<file path="config.mk">
export PLATFORM = asap7
export DESIGN_NAME = hamming_decode_pipe
export DESIGN_NICKNAME = d
export VERILOG_FILES = /design/src/rtl/hamming_pkg.sv /design/src/rtl/hamming_syndrome.sv /design/src/rtl/hamming_decode_pipe.sv
export SDC_FILE = /design/constraint.sdc
export NUM_CORES = 1
export LEC_CHECK = 0
export ABC_CLOCK_PERIOD_IN_PS = 252
export BUFFER_PORTS_ARGS = -buffer_cell BUFx2_ASAP7_75t_R
export CAP_MARGIN = 10
export CORE_MARGIN = 1
export CORE_UTILIZATION = 50
export CORNER = BC
export CTS_CLUSTER_SIZE = 25
export DETAILED_ROUTE_END_ITERATION = 10
export PLACE_DENSITY = 0.74
export SLEW_MARGIN = 30
export SYNTH_ARGS = -nofsm -noshare
export SYNTH_HDL_FRONTEND = slang
export SYNTH_HIERARCHICAL = 1
export SYNTH_MINIMUM_KEEP_SIZE = 0
export SYNTH_SLANG_ARGS = --single-unit
</file>
<file path="constraint.sdc">
# times in ps, capacitances in fF
create_clock -name clk -period 252 [get_ports clk]
set_input_delay 37.8 -clock clk [delete_from_list [all_inputs] [get_ports clk]]
set_output_delay 37.8 -clock clk [all_outputs]
set_load 5 [all_outputs]
</file>
<file path="src/rtl/hamming_pkg.sv">
// Shared Hamming code helpers: codeword layout and parity-width check.
// Used by both the encoder and the decode pipeline.
package hamming_pkg;

  localparam int N_DEFAULT  = 7;
  localparam int R_DEFAULT  = 4;
  localparam int CW_DEFAULT = 16;

  // Parity bits occupy the power-of-two positions of the 1-based codeword.
  function automatic bit is_parity_pos(input int i);
    return (i > 0) && ((i & (i - 1)) == 0);
  endfunction

  // Codeword position of data bit j (1-based).
  function automatic int data_pos(input int j);
    int pos;
    int cnt;
    pos = 0;
    cnt = 0;
    for (int p = 1; p < 256; p++) begin
      if (pos == 0 && !is_parity_pos(p)) begin
        cnt++;
        if (cnt == j) pos = p;
      end
    end
    return pos;
  endfunction

  // Smallest R with 2**R >= n+R+1.
  function automatic int min_parity_bits(input int n);
    int res;
    res = 0;
    for (int r = 1; r < 31; r++) begin
      if (res == 0 && (1 << r) >= n + r + 1) res = r;
    end
    return res;
  endfunction

endpackage

</file>
<file path="src/rtl/hamming_syndrome.sv">
// Combinational Hamming syndrome: XOR of the indices of every set codeword bit.
module hamming_syndrome #(
  parameter int N = 7,
  parameter int R = 4
) (
  input  logic [1:N+R]  code,
  output logic [R-1:0]  syndrome
);

  always_comb begin
    syndrome = '0;
    for (int i = 1; i <= N + R; i++) begin
      if (code[i]) syndrome = syndrome ^ R'(i);
    end
  end

endmodule

</file>
<file path="src/rtl/hamming_decode_pipe.sv">
// Two-stage Hamming decoder with valid/ready flow control and saturating
// corrected/uncorrectable word counters.
module hamming_decode_pipe
  import hamming_pkg::*;
#(
  parameter int N  = N_DEFAULT,
  parameter int R  = R_DEFAULT,
  parameter int CW = CW_DEFAULT
) (
  input  logic           clk,
  input  logic           rst,
  input  logic           in_valid,
  output logic           in_ready,
  input  logic [1:N+R]   in_code,
  output logic           out_valid,
  input  logic           out_ready,
  output logic [1:N]     out_data,
  output logic [R-1:0]   out_syndrome,
  output logic           out_corrected,
  output logic           out_uncorrectable,
  input  logic           cnt_clear,
  output logic [CW-1:0]  cnt_corrected,
  output logic [CW-1:0]  cnt_uncorr
);

  if (R < min_parity_bits(N)) begin : g_bad_params
    $error("hamming_decode_pipe: R too small for N data bits");
  end

  localparam logic [R-1:0] MAX_POS = R'(N + R);

  logic           s1_valid;
  logic [1:N+R]   s1_code;
  logic [R-1:0]   s1_syn;
  logic [R-1:0]   in_syn;
  logic           adv1;
  logic           adv2;
  logic           out_hs;
  logic [1:N+R]   fixed;
  logic [1:N]     dec_data;
  logic           dec_corr;
  logic           dec_uncorr;

  hamming_syndrome #(.N(N), .R(R)) u_syndrome (
    .code     (in_code),
    .syndrome (in_syn)
  );

  assign adv2     = !out_valid || out_ready;
  assign adv1     = !s1_valid || adv2;
  assign in_ready = adv1;
  assign out_hs   = out_valid && out_ready;

  // Syndromes past the last position have no bit to flip; data passes through raw.
  always_comb begin
    fixed = s1_code;
    for (int i = 1; i <= N + R; i++) begin
      if (s1_syn == R'(i)) fixed[i] = ~s1_code[i];
    end
    for (int j = 1; j <= N; j++) begin
      dec_data[j] = fixed[data_pos(j)];
    end
    dec_corr   = (s1_syn != '0) && (s1_syn <= MAX_POS);
    dec_uncorr = (s1_syn > MAX_POS);
  end

  always_ff @(posedge clk) begin
    if (rst) begin
      s1_valid <= 1'b0;
      s1_code  <= '0;
      s1_syn   <= '0;
    end else if (adv1) begin
      s1_valid <= in_valid;
      if (in_valid) begin
        s1_code <= in_code;
        s1_syn  <= in_syn;
      end
    end
  end

  always_ff @(posedge clk) begin
    if (rst) begin
      out_valid         <= 1'b0;
      out_data          <= '0;
      out_syndrome      <= '0;
      out_corrected     <= 1'b0;
      out_uncorrectable <= 1'b0;
    end else if (adv2) begin
      out_valid <= s1_valid;
      if (s1_valid) begin
        out_data          <= dec_data;
        out_syndrome      <= s1_syn;
        out_corrected     <= dec_corr;
        out_uncorrectable <= dec_uncorr;
      end
    end
  end

  // Clear takes priority over a coincident increment.
  always_ff @(posedge clk) begin
    if (rst || cnt_clear) begin
      cnt_corrected <= '0;
      cnt_uncorr    <= '0;
    end else if (out_hs) begin
      if (out_corrected && cnt_corrected != '1) cnt_corrected <= cnt_corrected + 1'b1;
      if (out_uncorrectable && cnt_uncorr != '1) cnt_uncorr <= cnt_uncorr + 1'b1;
    end
  end

endmodule

</file>
==> Yosys cells after proc, flatten, opt, wreduce, memory -nomap -nowiden <==
Cells that the tools add are included.
{ "classes": {"bitwise_logic": 17, "addsub": 2, "n_lt_le_gt_ge": 2, "eq_ne": 9, "n_reduce_logical": 14, "muxes": 18} }
{ "ops": {"columns": ["operator", "n"], "rows": [
  ["$add A16 B1 Y16 const B", 2],
  ["$ne A16 B16 Y1 const B", 2],
  ["$mux W4", 4],
  ["$eq A4 B3 Y1 const B", 3],
  ["$eq A4 B4 Y1 const B", 3],
  ["$mux W3", 4],
  ["$not A2 Y2", 5],
  ["$mux W1", 8],
  ["$reduce_and A2 Y1", 4],
  ["$not A1 Y1", 7],
  ["$not A3 Y3", 2],
  ["$eq A4 B2 Y1 const B", 1],
  ["$gt A4 B4 Y1 const B", 1],
  ["$le A4 B4 Y1 const B", 1],
  ["$logic_and A1 B1 Y1", 4],
  ["$mux W2", 2],
  ["$reduce_bool A4 Y1", 1],
  ["$logic_or A1 B1 Y1", 3],
  ["$not A1 Y1 const A", 3],
  ["$logic_not A1 Y1", 2]
]} }
{ "word_totals": {"out_inout_bits": 47, "in_bits": 16, "ff_bits": 60} }

==> Logic depth before layout (Yosys ltp) <==
Gate-level depths: netlist (run 1).
{ "depth": {"ltp_word": 18, "depth_mapped": 7, "ltp_nobuf": 5} }

==> Modules after synthesis <==
The synthesis (run 1) kept the hierarchy.
{ "modules_own_cells": {"columns": ["mod", "seq_area_each_um2", "cells_per_inst", "area_each_um2", "instances"], "rows": [
  ["hamming_decode_pipe", 16.913, 316, 40.226, 1],
  ["hamming_syndrome", 0.000, 14, 2.362, 1]
]} }

==> Worst setup path after synthesis (run 1) <==
Ideal clock, no wire load.
{ "synth_path": {"path_kind": "register to register", "from": "register cnt_corrected[1]", "to": "register cnt_corrected[15]", "path_buffers": 1, "period_less_slack_ps": 209.3, "path_slack_ps": 42.7, "t_arrival_ps": 194.3, "path_stages_with_launch": 7, "path_cell_list": "DFFHQNx1 -> OR4x1 -> OR5x1 -> BUFx3 -> OR4x1 -> OR3x1 -> AOI21x1"} }
{ "synth_via": {"elab_chain_len": 3} }
{ "synth_lines": {"columns": ["element", "line", "rtl"], "rows": [
  ["from (decl)", "hamming_decode_pipe.sv:22", "output logic [CW-1:0] cnt_corrected,"],
  ["from (signal assigned)", "hamming_decode_pipe.sv:105", "if (out_corrected && cnt_corrected != '1) cnt_corrected <= cnt_corrected + 1'b1;"],
  ["branches (longest 3 deep; another with $add A16 B1 Y16)", null, null]
]} }
Several ways; the timed one is not identified.
A chain may end at the register's enable or synchronous reset.

==> Worst setup path after layout (run 1) <==
Same ends and word-level chain as after synthesis.

==> results of run 1 <==
[worst max-delay path by stage]
stage                           startpoint           endpoint  depth (start not counted)
after floorplan           cnt_corrected[1]  cnt_corrected[15]                          6
after global routing      cnt_corrected[1]  cnt_corrected[15]                          5
after CTS                 cnt_corrected[1]  cnt_corrected[15]                          5
final                     cnt_corrected[1]  cnt_corrected[15]                          5
after detailed placement  cnt_corrected[1]  cnt_corrected[15]                          5
after global placement    cnt_corrected[1]  cnt_corrected[15]                          5
[through the flow]
stage	power, mW	area (um2)
final	0.752	49.7
after global routing	0.769	49.7
after CTS	0.755	49.7
after detailed placement	0.491	48.0
after global placement	0.490	48.0
after floorplan	0.470	42.6
[cells in the mapped netlist, types with 6 or more instances]
cell type | number | share of area (%)
DFFHQNx1_ASAP7_75t_R | 58 | 40
INVx1_ASAP7_75t_R | 54 | 5.5
OA211x2_ASAP7_75t_R | 29 | 7.9
NAND2x1_ASAP7_75t_R | 24 | 4.9
XNOR2x2_ASAP7_75t_R | 19 | 7.2
AND3x1_ASAP7_75t_R | 18 | 3.7
OR3x1_ASAP7_75t_R | 18 | 3.7
BUFx2_ASAP7_75t_R | 14 | 2.4
OR4x1_ASAP7_75t_R | 14 | 3.4
NOR2x1_ASAP7_75t_R | 11 | 2.3
OAI21x1_ASAP7_75t_R | 11 | 3.0
AND2x2_ASAP7_75t_R | 9 | 1.8
AO21x1_ASAP7_75t_R | 8 | 1.6
XNOR2x1_ASAP7_75t_R | 8 | 3.3
AND4x1_ASAP7_75t_R | 6 | 1.4
AOI21x1_ASAP7_75t_R | 6 | 1.6
OR2x2_ASAP7_75t_R | 6 | 1.2
OR5x1_ASAP7_75t_R | 6 | 1.6
[power groups by stage]
stage	logic, mW	clock network (mW)	registers, mW
after floorplan	0.0863	0	0.384
after global placement	0.104	0	0.386
after detailed placement	0.104	0	0.387
after CTS	0.105	0.277	0.373
after global routing	0.109	0.287	0.374
final	0.104	0.274	0.373
[sequential cells by signal (all words and copies together), names as in the netlist]
| signal | count |
|---|---|
| out_syndrome | 4 |
| out_valid | 1 |
| out_corrected | 1 |
| s1_syn | 4 |
| cnt_corrected | 16 |
| out_uncorrectable | 1 |
| out_data | 7 |
| s1_valid | 1 |
| s1_code | 7 |
| cnt_uncorr | 16 |
[placed cells by master, fill, tap and decap left out, types with 2 or more instances in the layout]
master	synthesis	final
AND2x2_ASAP7_75t_R	9	9
AND3x1_ASAP7_75t_R	18	18
AND4x1_ASAP7_75t_R	6	6
AO21x1_ASAP7_75t_R	8	8
AOI21x1_ASAP7_75t_R	6	6
BUFx12_ASAP7_75t_R	0	3
BUFx2_ASAP7_75t_R	14	72
BUFx3_ASAP7_75t_R	2	4
BUFx4f_ASAP7_75t_R	0	2
DFFHQNx1_ASAP7_75t_R	58	58
INVx1_ASAP7_75t_R	54	54
NAND2x1_ASAP7_75t_R	24	24
NOR2x1_ASAP7_75t_R	11	11
NOR3x1_ASAP7_75t_R	2	2
OA211x2_ASAP7_75t_R	29	29
OA21x2_ASAP7_75t_R	2	2
OAI21x1_ASAP7_75t_R	11	11
OR2x2_ASAP7_75t_R	6	6
OR3x1_ASAP7_75t_R	18	18
OR4x1_ASAP7_75t_R	14	14
OR5x1_ASAP7_75t_R	6	6
XNOR2x1_ASAP7_75t_R	8	8
XNOR2x2_ASAP7_75t_R	19	19
XOR2x2_ASAP7_75t_R	2	2
[logic make-up (layout without fill, tap and decap cells)]
family / count (synthesis) / count (layout) / share of synthesized area [%]
AO/OA/AOI/OAI: 57 / 57 / 15.1
XOR/XNOR: 30 / 30 / 11.6
buffers and inverters: 71 / 135 / 8.70
flip-flops: 58 / 58 / 39.7
AND/OR/NAND/NOR: 114 / 114 / 24.9
[worst max-delay path: cells and delay by family (launching register included)]
| kind | cells | cell delay [ps] |
|---|---|---|
| AND/OR/NAND/NOR | 4 | 154 |
| flip-flops | 1 | 50 |
| AO/OA/AOI/OAI | 1 | 9 |
[area by class of cell]
| type | count | area, um2 | share of cell area (%) |
|---|---|---|---|
| flip-flops and latches | 58 | 16.9 | 34.0 |
| well taps | 66 | 1.92 | 3.87 |
| clock buffers | 15 | 1.66 | 3.34 |
| inverters | 54 | 2.36 | 4.75 |
| repair buffers | 66 | 4.87 | 9.80 |
| multi-input cells | 201 | 22.0 | 44.2 |
[routing by layer]
layer | vias to the layer above | GRT usage [%] | share of wire, %
M6 | 0 | 0 | 0
M3 | 157 | 14.3 | 47
M1 | 1211 | - | -
M2 | 1559 | 15.4 | 38
M7 | - | 0 | 0
M4 | 52 | 3.13 | 9.9
M5 | 0 | 3.95 | 5.4
==> impl_metrics.toml, run 1 <==
[floorplan]
rows = 33
dieArea_um2 = 126
die_height_um = 11.2
die_width_um = 11.2
io_pins = 63
design.core.area_um2 = 81.8
initial_core_util_pct = 52.1

[synthesis]
synth.yosys.seq_area_share_pct = 39.7
mappedNetlistNets = 346
post_synthesis_instance_area_um2 = 42.6
post_synth_inst_count = 330
yosysWarnings = 33
postSynth.asyncResetShare_pct = 0
post_synth_num_cell_types = 25
synth.ff_latch_count = 58
synthesis.area_per_instance_um2 = 0.129
synth_flop_cell = "DFFHQNx1_ASAP7_75t_R"

[worst_hold_path]
worst_hold_path_type = "primary input to flip-flop"
hold_start = "rst"
worstHoldPathCells = 2
hold_path_end = "s1_valid"

[route]
drtAntennaViolNets = 0
routed_via_density = 6.48
routed_wire_per_std_cell_um = 1.60
drcViolationCount = 0
drtPass1Iterations = 4
detailroute.wirelength.m3_um = 344
detail_route.wirelength.m2_um = 276
dr_total_vias = 2979
detailroute.wirelength.m4_um = 73
detail_route.wirelength_um = 734
drtIter0Drc = 103

[cells_and_area]
layout.core_utilization_pct = 60.8
stdcell_count = 460
flow.area_growth_from_synthesis_pct = 16.7
antennaDiodeCount = 0
drive_above_1_share_pct = 37.6
fillCellCount = 463
nets = 406

[sta]
max_freq_ghz = 4.47
fin_ws_ps = 28.2
finalSetupViolations = 0
period_needed_ps = 224
fin_hold_ws_ps = 3.17
worstMarginPinSlew_ps = 107
final.setup.tns_ps = 0
finalHoldViolations = 0
timing.final.crit_share_pct = 88.8
worst_slew_margin_rel_pct = 66.5
unrepaired_setup_endpoints_after_global_routing = "false"
worst_clock_skew_ps = 3.39
report.final.slew_viol_count = 0

[setup_path]
cp.required_ps = 288
worst_flop_to_flop_path_startpoint = "cnt_corrected[1]"
end_kind = "flip-flop"
start_kind = "flip-flop"
rrSetupSlack_ps = 28
worst-path-max-fanout = 8
critPathMostFrequentCell = "OR4x1_ASAP7_75t_R"
max_stage_delay_ps = 53
timing_worst_setup_path_type = "flip-flop to flip-flop"
timing.reg2reg.worst_path_depth = 5
timing.critical_path.arrival_ps = 260
r2r_end = "cnt_corrected[15]"
critical_path.cell_chain = "OR4x1 -> OR5x1 -> OR4x1 -> OR3x1 -> AOI21x1"
cpMaxStageDelayCell = "OR5x1_ASAP7_75t_R"

[placed_design]
gp_congestion = 0.561
placement.setup.worst_slack_ps = 30.2
dp_cells = 445
detailed_place_hpwl_um = 562
portBuffers = 62

[cts]
cts.hold.buffers_added = 0
clock_pin_slew_worst_setup_and_hold_paths_ps = 22
clock_tree.root_cell = "BUFx2_ASAP7_75t_R"
postCtsSetupRepairBufs = 0
post_cts_repair_resize_count = 0
clock_tree_from_tritoncts = "built"
clock_tree_buffer_depth = 2
cts-htree-levels = 3
clkSinkCount = 58
insertion_delay_ps = 44
cts_made_buffers = 9

[power]
power.net_switching_uw = 187
power_frac_comb_pct = 13.8
intPower_uw = 564
share_of_total_power_in_the_clock_network_pct = 36.5
power.density_cell_area_nw_per_um2 = 15100
power.share.switching_pct = 24.9
power.leakage_nw = 31.0
vdd.ir_drop.worst_v = 0.00387
power.sequential.fraction_pct = 49.6

[global_routing]
grt_pass1_vias = 2870
maximum_number_of_pins_on_one_net_before_global_route_repair = 25
total_global_routing_overflow = 0
grt_first_pass_wirelength_um = 1220
globalRouteTotalUtil_pct = 7.46

[flow_run]
max_cap_violations = 0

[status]
result_of_the_run = "finished, final reports clean"
Power figures use the tool's default switching activity.
==> run 2: changes to the inputs <==
ABC_AREA = 1   (was default)
PLACE_DENSITY = 0.73   (was 0.74)
SKIP_LAST_GASP = 1   (was default)
==> run 2 against run 1 <==
Die area up 17%. Clock skew hardly changed. Critical endpoint is now cnt_uncorr[6]. Global-route usage is 0.23 points higher. Power down 7.9%.
==> impl_metrics.toml, run 2 <==
[cts]
cts-htree-levels = 3
clkSinkCount = 58
post_cts_repair_resize_count = 0
clock_pin_slew_worst_setup_and_hold_paths_ps = 21
clock_tree_buffer_depth = 2
cts_made_buffers = 9
clock_tree.root_cell = "BUFx2_ASAP7_75t_R"
insertion_delay_ps = 44
clock_tree_from_tritoncts = "built"

[cells_and_area]
flow.area_growth_from_synthesis_pct = 14.6
fillCellCount = 564
stdcell_count = 571
layout.core_utilization_pct = 58.3
layout_top_registers = "cnt_corrected x16, cnt_uncorr x16"
layout.cells.most_common = "BUFx2_ASAP7_75t_R"
fin_area_um2 = 58.8
drive_above_1_share_pct = 32.6
nets = 509
layout_common_cells = "BUFx2_ASAP7_75t_R (74), INVx1_ASAP7_75t_R (68), NAND2x1_ASAP7_75t_R (61)"
antennaDiodeCount = 0

[floorplan]
io_pins = 63
dieArea_um2 = 147
initial_core_util_pct = 50.9
die_height_um = 12.1
rows = 37
die_width_um = 12.1
design.core.area_um2 = 101

[sta]
finalHoldViolations = 0
worst_slew_margin_rel_pct = 64.1
max_freq_ghz = 4.73
fin_ws_ps = 40.5
unrepaired_setup_endpoints_after_global_routing = "false"
finalSetupViolations = 0
final.setup.tns_ps = 0
worst_clock_skew_ps = 3.35
worstMarginPinSlew_ps = 115
timing.final.crit_share_pct = 83.9
fin_hold_ws_ps = 7.71
period_needed_ps = 212
report.final.slew_viol_count = 0

[setup_path]
rrSetupSlack_ps = 40
end_kind = "flip-flop"
timing.critical_path.arrival_ps = 243
critical-path-top-delay-family = "simple AND/OR/NAND/NOR gates"
worst-path-max-fanout = 12
timing_worst_setup_path_type = "flip-flop to flip-flop"
max_stage_delay_ps = 50
cp.required_ps = 283
critical_path_buf_inv_count = 1
critPathMostFrequentCell = "NOR2x2_ASAP7_75t_R"
start_kind = "flip-flop"
cpMaxStageDelayCell = "DFFHQNx1_ASAP7_75t_R"
critical_path.cell_chain = "NOR2x2 -> NAND2x2 -> NOR2x2 -> AOI21x1 -> BUFx6f -> NOR2x1 -> AOI211x1"

[synthesis]
yosys.area.top_type = "DFFHQNx1_ASAP7_75t_R"
synth_flop_cell = "DFFHQNx1_ASAP7_75t_R"
post_synth_inst_count = 423
post_synthesis_instance_area_um2 = 51.3
synth.cells.most_frequent = "INVx1_ASAP7_75t_R (68), NAND2x1_ASAP7_75t_R (61), NOR2x1_ASAP7_75t_R (59)"
yosysWarnings = 33
yosys-top-cells-area = "DFFHQNx1_ASAP7_75t_R (33%), NAND2x1_ASAP7_75t_R (10%), NOR2x1_ASAP7_75t_R (10%)"
most_numerous_cell_in_the_yosys_netlist = "INVx1_ASAP7_75t_R"
synth.ff_latch_count = 58
mappedNetlistNets = 439
synth.top_cell.area_share_pct = 33.0
synth.yosys.seq_area_share_pct = 33.0
synthesis.area_per_instance_um2 = 0.121
postSynth.asyncResetShare_pct = 0
post_synth_num_cell_types = 25

[global_routing]
total_global_routing_overflow = 0
grt_first_pass_wirelength_um = 1510
globalRouteTotalUtil_pct = 7.69
grt_pass1_vias = 3492
maximum_number_of_pins_on_one_net_before_global_route_repair = 26

[power]
totalPowerFinal_uw = 692
power.density_cell_area_nw_per_um2 = 11800
vdd.ir_drop.worst_v = 0.00343
power.leakage_nw = 35.6

[status]
result_of_the_run = "finished, final reports clean"

[route]
routed_wire_per_std_cell_um = 1.53
drtIter0Drc = 45
detailroute.wirelength.m3_um = 418
drcViolationCount = 0
dr_total_vias = 3454
detail_route.wirelength.m2_um = 353
detailroute.wirelength.m4_um = 66
drtAntennaViolNets = 0
drtPass1Iterations = 3
routed_via_density = 6.05
detail_route.wirelength_um = 872

[placed_design]
placement.setup.worst_slack_ps = 43.4
dp_cells = 555
gp_congestion = 0.514
portBuffers = 62
detailed_place.area_um2 = 57.5
detailed_place_hpwl_um = 694

[worst_hold_path]
worst_hold_path_type = "primary input to flip-flop"

[flow_run]
max_cap_violations = 0
run 2: cell types whose count changed in the layout (fill, tap and decap cells not counted), moves of 17 or more:
| cell | delta |
|---|---|
| OA21x2_ASAP7_75t_R | +23 |
| NAND2x1_ASAP7_75t_R | +37 |
| OR3x1_ASAP7_75t_R | -18 |
| OA211x2_ASAP7_75t_R | -17 |
| AOI21x1_ASAP7_75t_R | +32 |
| NOR2x1_ASAP7_75t_R | +48 |
run 2: repair_timing:
action / CTS / global route
endpoints found under the hold margin: 1 / 0
hold buffers: 1 / 0
setup buffers: 0 / 0
run 2: kinds of logic after synthesis:
group,share of synthesized area (%)
and+or+nand+nor,28.0
AOI/OAI and AO/OA,21.9
buffers and inverters,8.18
DFF,33.0
xor gates and xnor gates,8.92
run 2: layout make-up:
type / count / area (um2) / share of cell area [%]
timing repair buffer: 70 / 5.26 / 8.95
clock inverter: 2 / 0.146 / 0.248
multi-input combinational: 284 / 30.2 / 51.4
inverter: 70 / 3.09 / 5.26
sequential: 58 / 16.9 / 28.8
tap: 74 / 2.16 / 3.67
clock buffer: 13 / 1.04 / 1.76
run 2: path summary, 6_finish.rpt:
check                           depth (start not counted)      startpoint              to
worst max-delay path                                    7   cnt_uncorr[0]   cnt_uncorr[6]
worst min-delay path                                    2        in_valid        s1_valid
worst max register to register                          7   cnt_uncorr[0]   cnt_uncorr[6]
worst min register to register                          1  cnt_uncorr[15]  cnt_uncorr[15]
run 2: power breakdown:
part | total, mW | internal [mW] | leakage [nW] | switching, mW
clock | 0.206 | 0.0803 | 0.750 | 0.126
combinational | 0.116 | 0.0587 | 25.3 | 0.0569
sequential | 0.370 | 0.360 | 9.47 | 0.0104
run 2: worst register-to-register path, stage delays in order (launching register included):
cell and delay [ps]:
DFFHQNx1_ASAP7_75t_R 50, NOR2x2_ASAP7_75t_R 19, NAND2x2_ASAP7_75t_R 18, NOR2x2_ASAP7_75t_R 22, AOI21x1_ASAP7_75t_R 39, BUFx6f_ASAP7_75t_R 26, NOR2x1_ASAP7_75t_R 14, AOI211x1_ASAP7_75t_R 11
run 2: layer usage:
metal / GRT usage, % / share of wire, %
M6: 0 / 0
M4: 2.93 / 7.6
M2: 16.4 / 40
M3: 15.4 / 48
M5: 3.03 / 3.9
M7: 0 / 0
==> run 3: changes to the inputs <==
ABC_CLOCK_PERIOD_IN_PS = 203   (was 252)
clock period = 203 ps   (was 252 ps; I/O delays follow)
==> run 3 against run 2 <==
Sequential share of layout area down 1.0 points. Hold slack worse by 3.0 ps. Routed wire length up 3.2%. Critical endpoint unchanged. Cell count up 2.8%. Clock skew up 0.26 ps. Setup slack worse by 29 ps. Flip-flop and latch count unchanged. Utilization up 2.2 points. Maximum frequency up 10%. Critical path type unchanged. Via count up 2.4%.
==> impl_metrics.toml, run 3 (same netlist as run 2, synthesis figures left out) <==
[floorplan]
design.core.area_um2 = 101
io_pins = 63
initial_core_util_pct = 50.9
dieArea_um2 = 147
die_height_um = 12.1
rows = 37
die_width_um = 12.1

[cells_and_area]
nets = 524
antennaDiodeCount = 0
area.sequential_um2 = 16.9
drive_above_1_share_pct = 34.7
layout.cells.most_common = "BUFx2_ASAP7_75t_R"
multi_input_comb_area_um2 = 30.2
fillCellCount = 556
stdcell_count = 587
flow.area_growth_from_synthesis_pct = 18.9
layout_common_cells = "BUFx2_ASAP7_75t_R (74), INVx1_ASAP7_75t_R (68), NAND2x1_ASAP7_75t_R (61)"
layout.core_utilization_pct = 60.5
layout_top_registers = "cnt_corrected x16, cnt_uncorr x16"

[sta]
timing.final.crit_share_pct = 94.4
worstMarginPinSlew_ps = 113
worst_clock_skew_ps = 3.61
finalHoldViolations = 0
fin_hold_ws_ps = 4.75
worst_slew_margin_rel_pct = 64.7
max_freq_ghz = 5.22
report.final.slew_viol_count = 0
period_needed_ps = 192
finalSetupViolations = 0
final.setup.tns_ps = 0
unrepaired_setup_endpoints_after_global_routing = "false"

[cts]
cts-htree-levels = 3
clock_pin_slew_worst_setup_and_hold_paths_ps = 25
postCtsSetupRepairBufs = 0
clock_tree_from_tritoncts = "built"
clkSinkCount = 58
clock_tree.root_cell = "BUFx2_ASAP7_75t_R"
cts_made_buffers = 9
post_cts_repair_resize_count = 0
cts.hold.buffers_added = 2
insertion_delay_ps = 45
clock_tree_buffer_depth = 2

[setup_path]
critical_path.cell_chain = "NOR2x1 -> NAND2x1 -> NOR2x1 -> AOI21x1 -> BUFx3 -> NOR2x1 -> AOI211x1"
cpMaxStageDelayCell = "DFFHQNx1_ASAP7_75t_R"
timing_worst_setup_path_type = "flip-flop to flip-flop"
cp.required_ps = 236
end_kind = "flip-flop"
start_kind = "flip-flop"
worst-path-max-fanout = 10
critical-path-top-delay-family = "simple AND/OR/NAND/NOR gates"
timing.critical_path.arrival_ps = 225
max_stage_delay_ps = 47
critical_path_buf_inv_count = 1
critPathMostFrequentCell = "NOR2x1_ASAP7_75t_R"

[placed_design]
detailed_place_hpwl_um = 709
portBuffers = 62
gp_congestion = 0.502
dp_cells = 568

[power]
power.density_cell_area_nw_per_um2 = 16800
vdd.ir_drop.worst_v = 0.00642
totalPowerFinal_mw = 1.03
power.leakage_nw = 38.4

[route]
drtAntennaViolNets = 0
routed_via_density = 6.03
detail_route.wirelength_um = 900
drtPass1Iterations = 2
detail_route.wirelength.m2_um = 367
routed_wire_per_std_cell_um = 1.53
dr_total_vias = 3537
detailroute.wirelength.m4_um = 66
drcViolationCount = 0
drtIter0Drc = 35
detailroute.wirelength.m3_um = 429

[global_routing]
maximum_number_of_pins_on_one_net_before_global_route_repair = 26
grt_first_pass_wirelength_um = 1550
globalRouteTotalUtil_pct = 7.89
total_global_routing_overflow = 0
grt_pass1_vias = 3526

[flow_run]
max_cap_violations = 0

[status]
result_of_the_run = "finished, final reports clean"

[worst_hold_path]
worst_hold_path_type = "primary input to flip-flop"
## run 3: cell types whose count changed in the layout (fill, tap and decap cells not counted)
cell | before | now
INVx3_ASAP7_75t_R | 2 | 1
BUFx12_ASAP7_75t_R | 0 | 3
BUFx24_ASAP7_75t_R | 0 | 1
BUFx3_ASAP7_75t_R | 6 | 19
## run 3: final cells by class
class                      count  area share, %
multi-input combinational    284           49.5
sequential                    58           27.7
timing repair buffer          85           10.7
inverter                      70           5.07
tap                           74           3.54
clock buffer                  15           3.32
clock inverter                 1          0.120
## run 3: final timing paths
check                                  startpoint           endpoint  slack, ps  cells after the start
worst max register to register      cnt_uncorr[8]      cnt_uncorr[6]         11                      7
worst min-delay path                   in_code[5]         s1_code[5]          5                      2
worst min register to register  cnt_corrected[15]  cnt_corrected[15]         41                      1
worst max-delay path                cnt_uncorr[8]      cnt_uncorr[6]         11                      7
## run 3: report_power, final
group	switching [mW]	total, mW	internal, mW	leakage, nW
combinational	0.0714	0.146	0.0742	27.2
sequential	0.0131	0.460	0.447	9.47
clock	0.171	0.420	0.249	1.76
## run 3: routing by layer
metal	global-route usage (%)	part of all wire, %	vias up
M7	0	0	-
M4	2.45	7.3	40
M1	-	-	1492
M3	15.3	48	146
M6	0	0	0
M5	3.31	4.1	0
M2	17.7	41	1859
## run 3: metrics by stage
step | cell area (um2) | setup WS, ps
global placement | 58.7 | 18.0
finish | 61.0 | 11.4
detailed placement | 58.7 | 14.4
floorplan | 51.3 | 19.7
global route | 61.0 | 2.04
CTS | 60.9 | 10.7
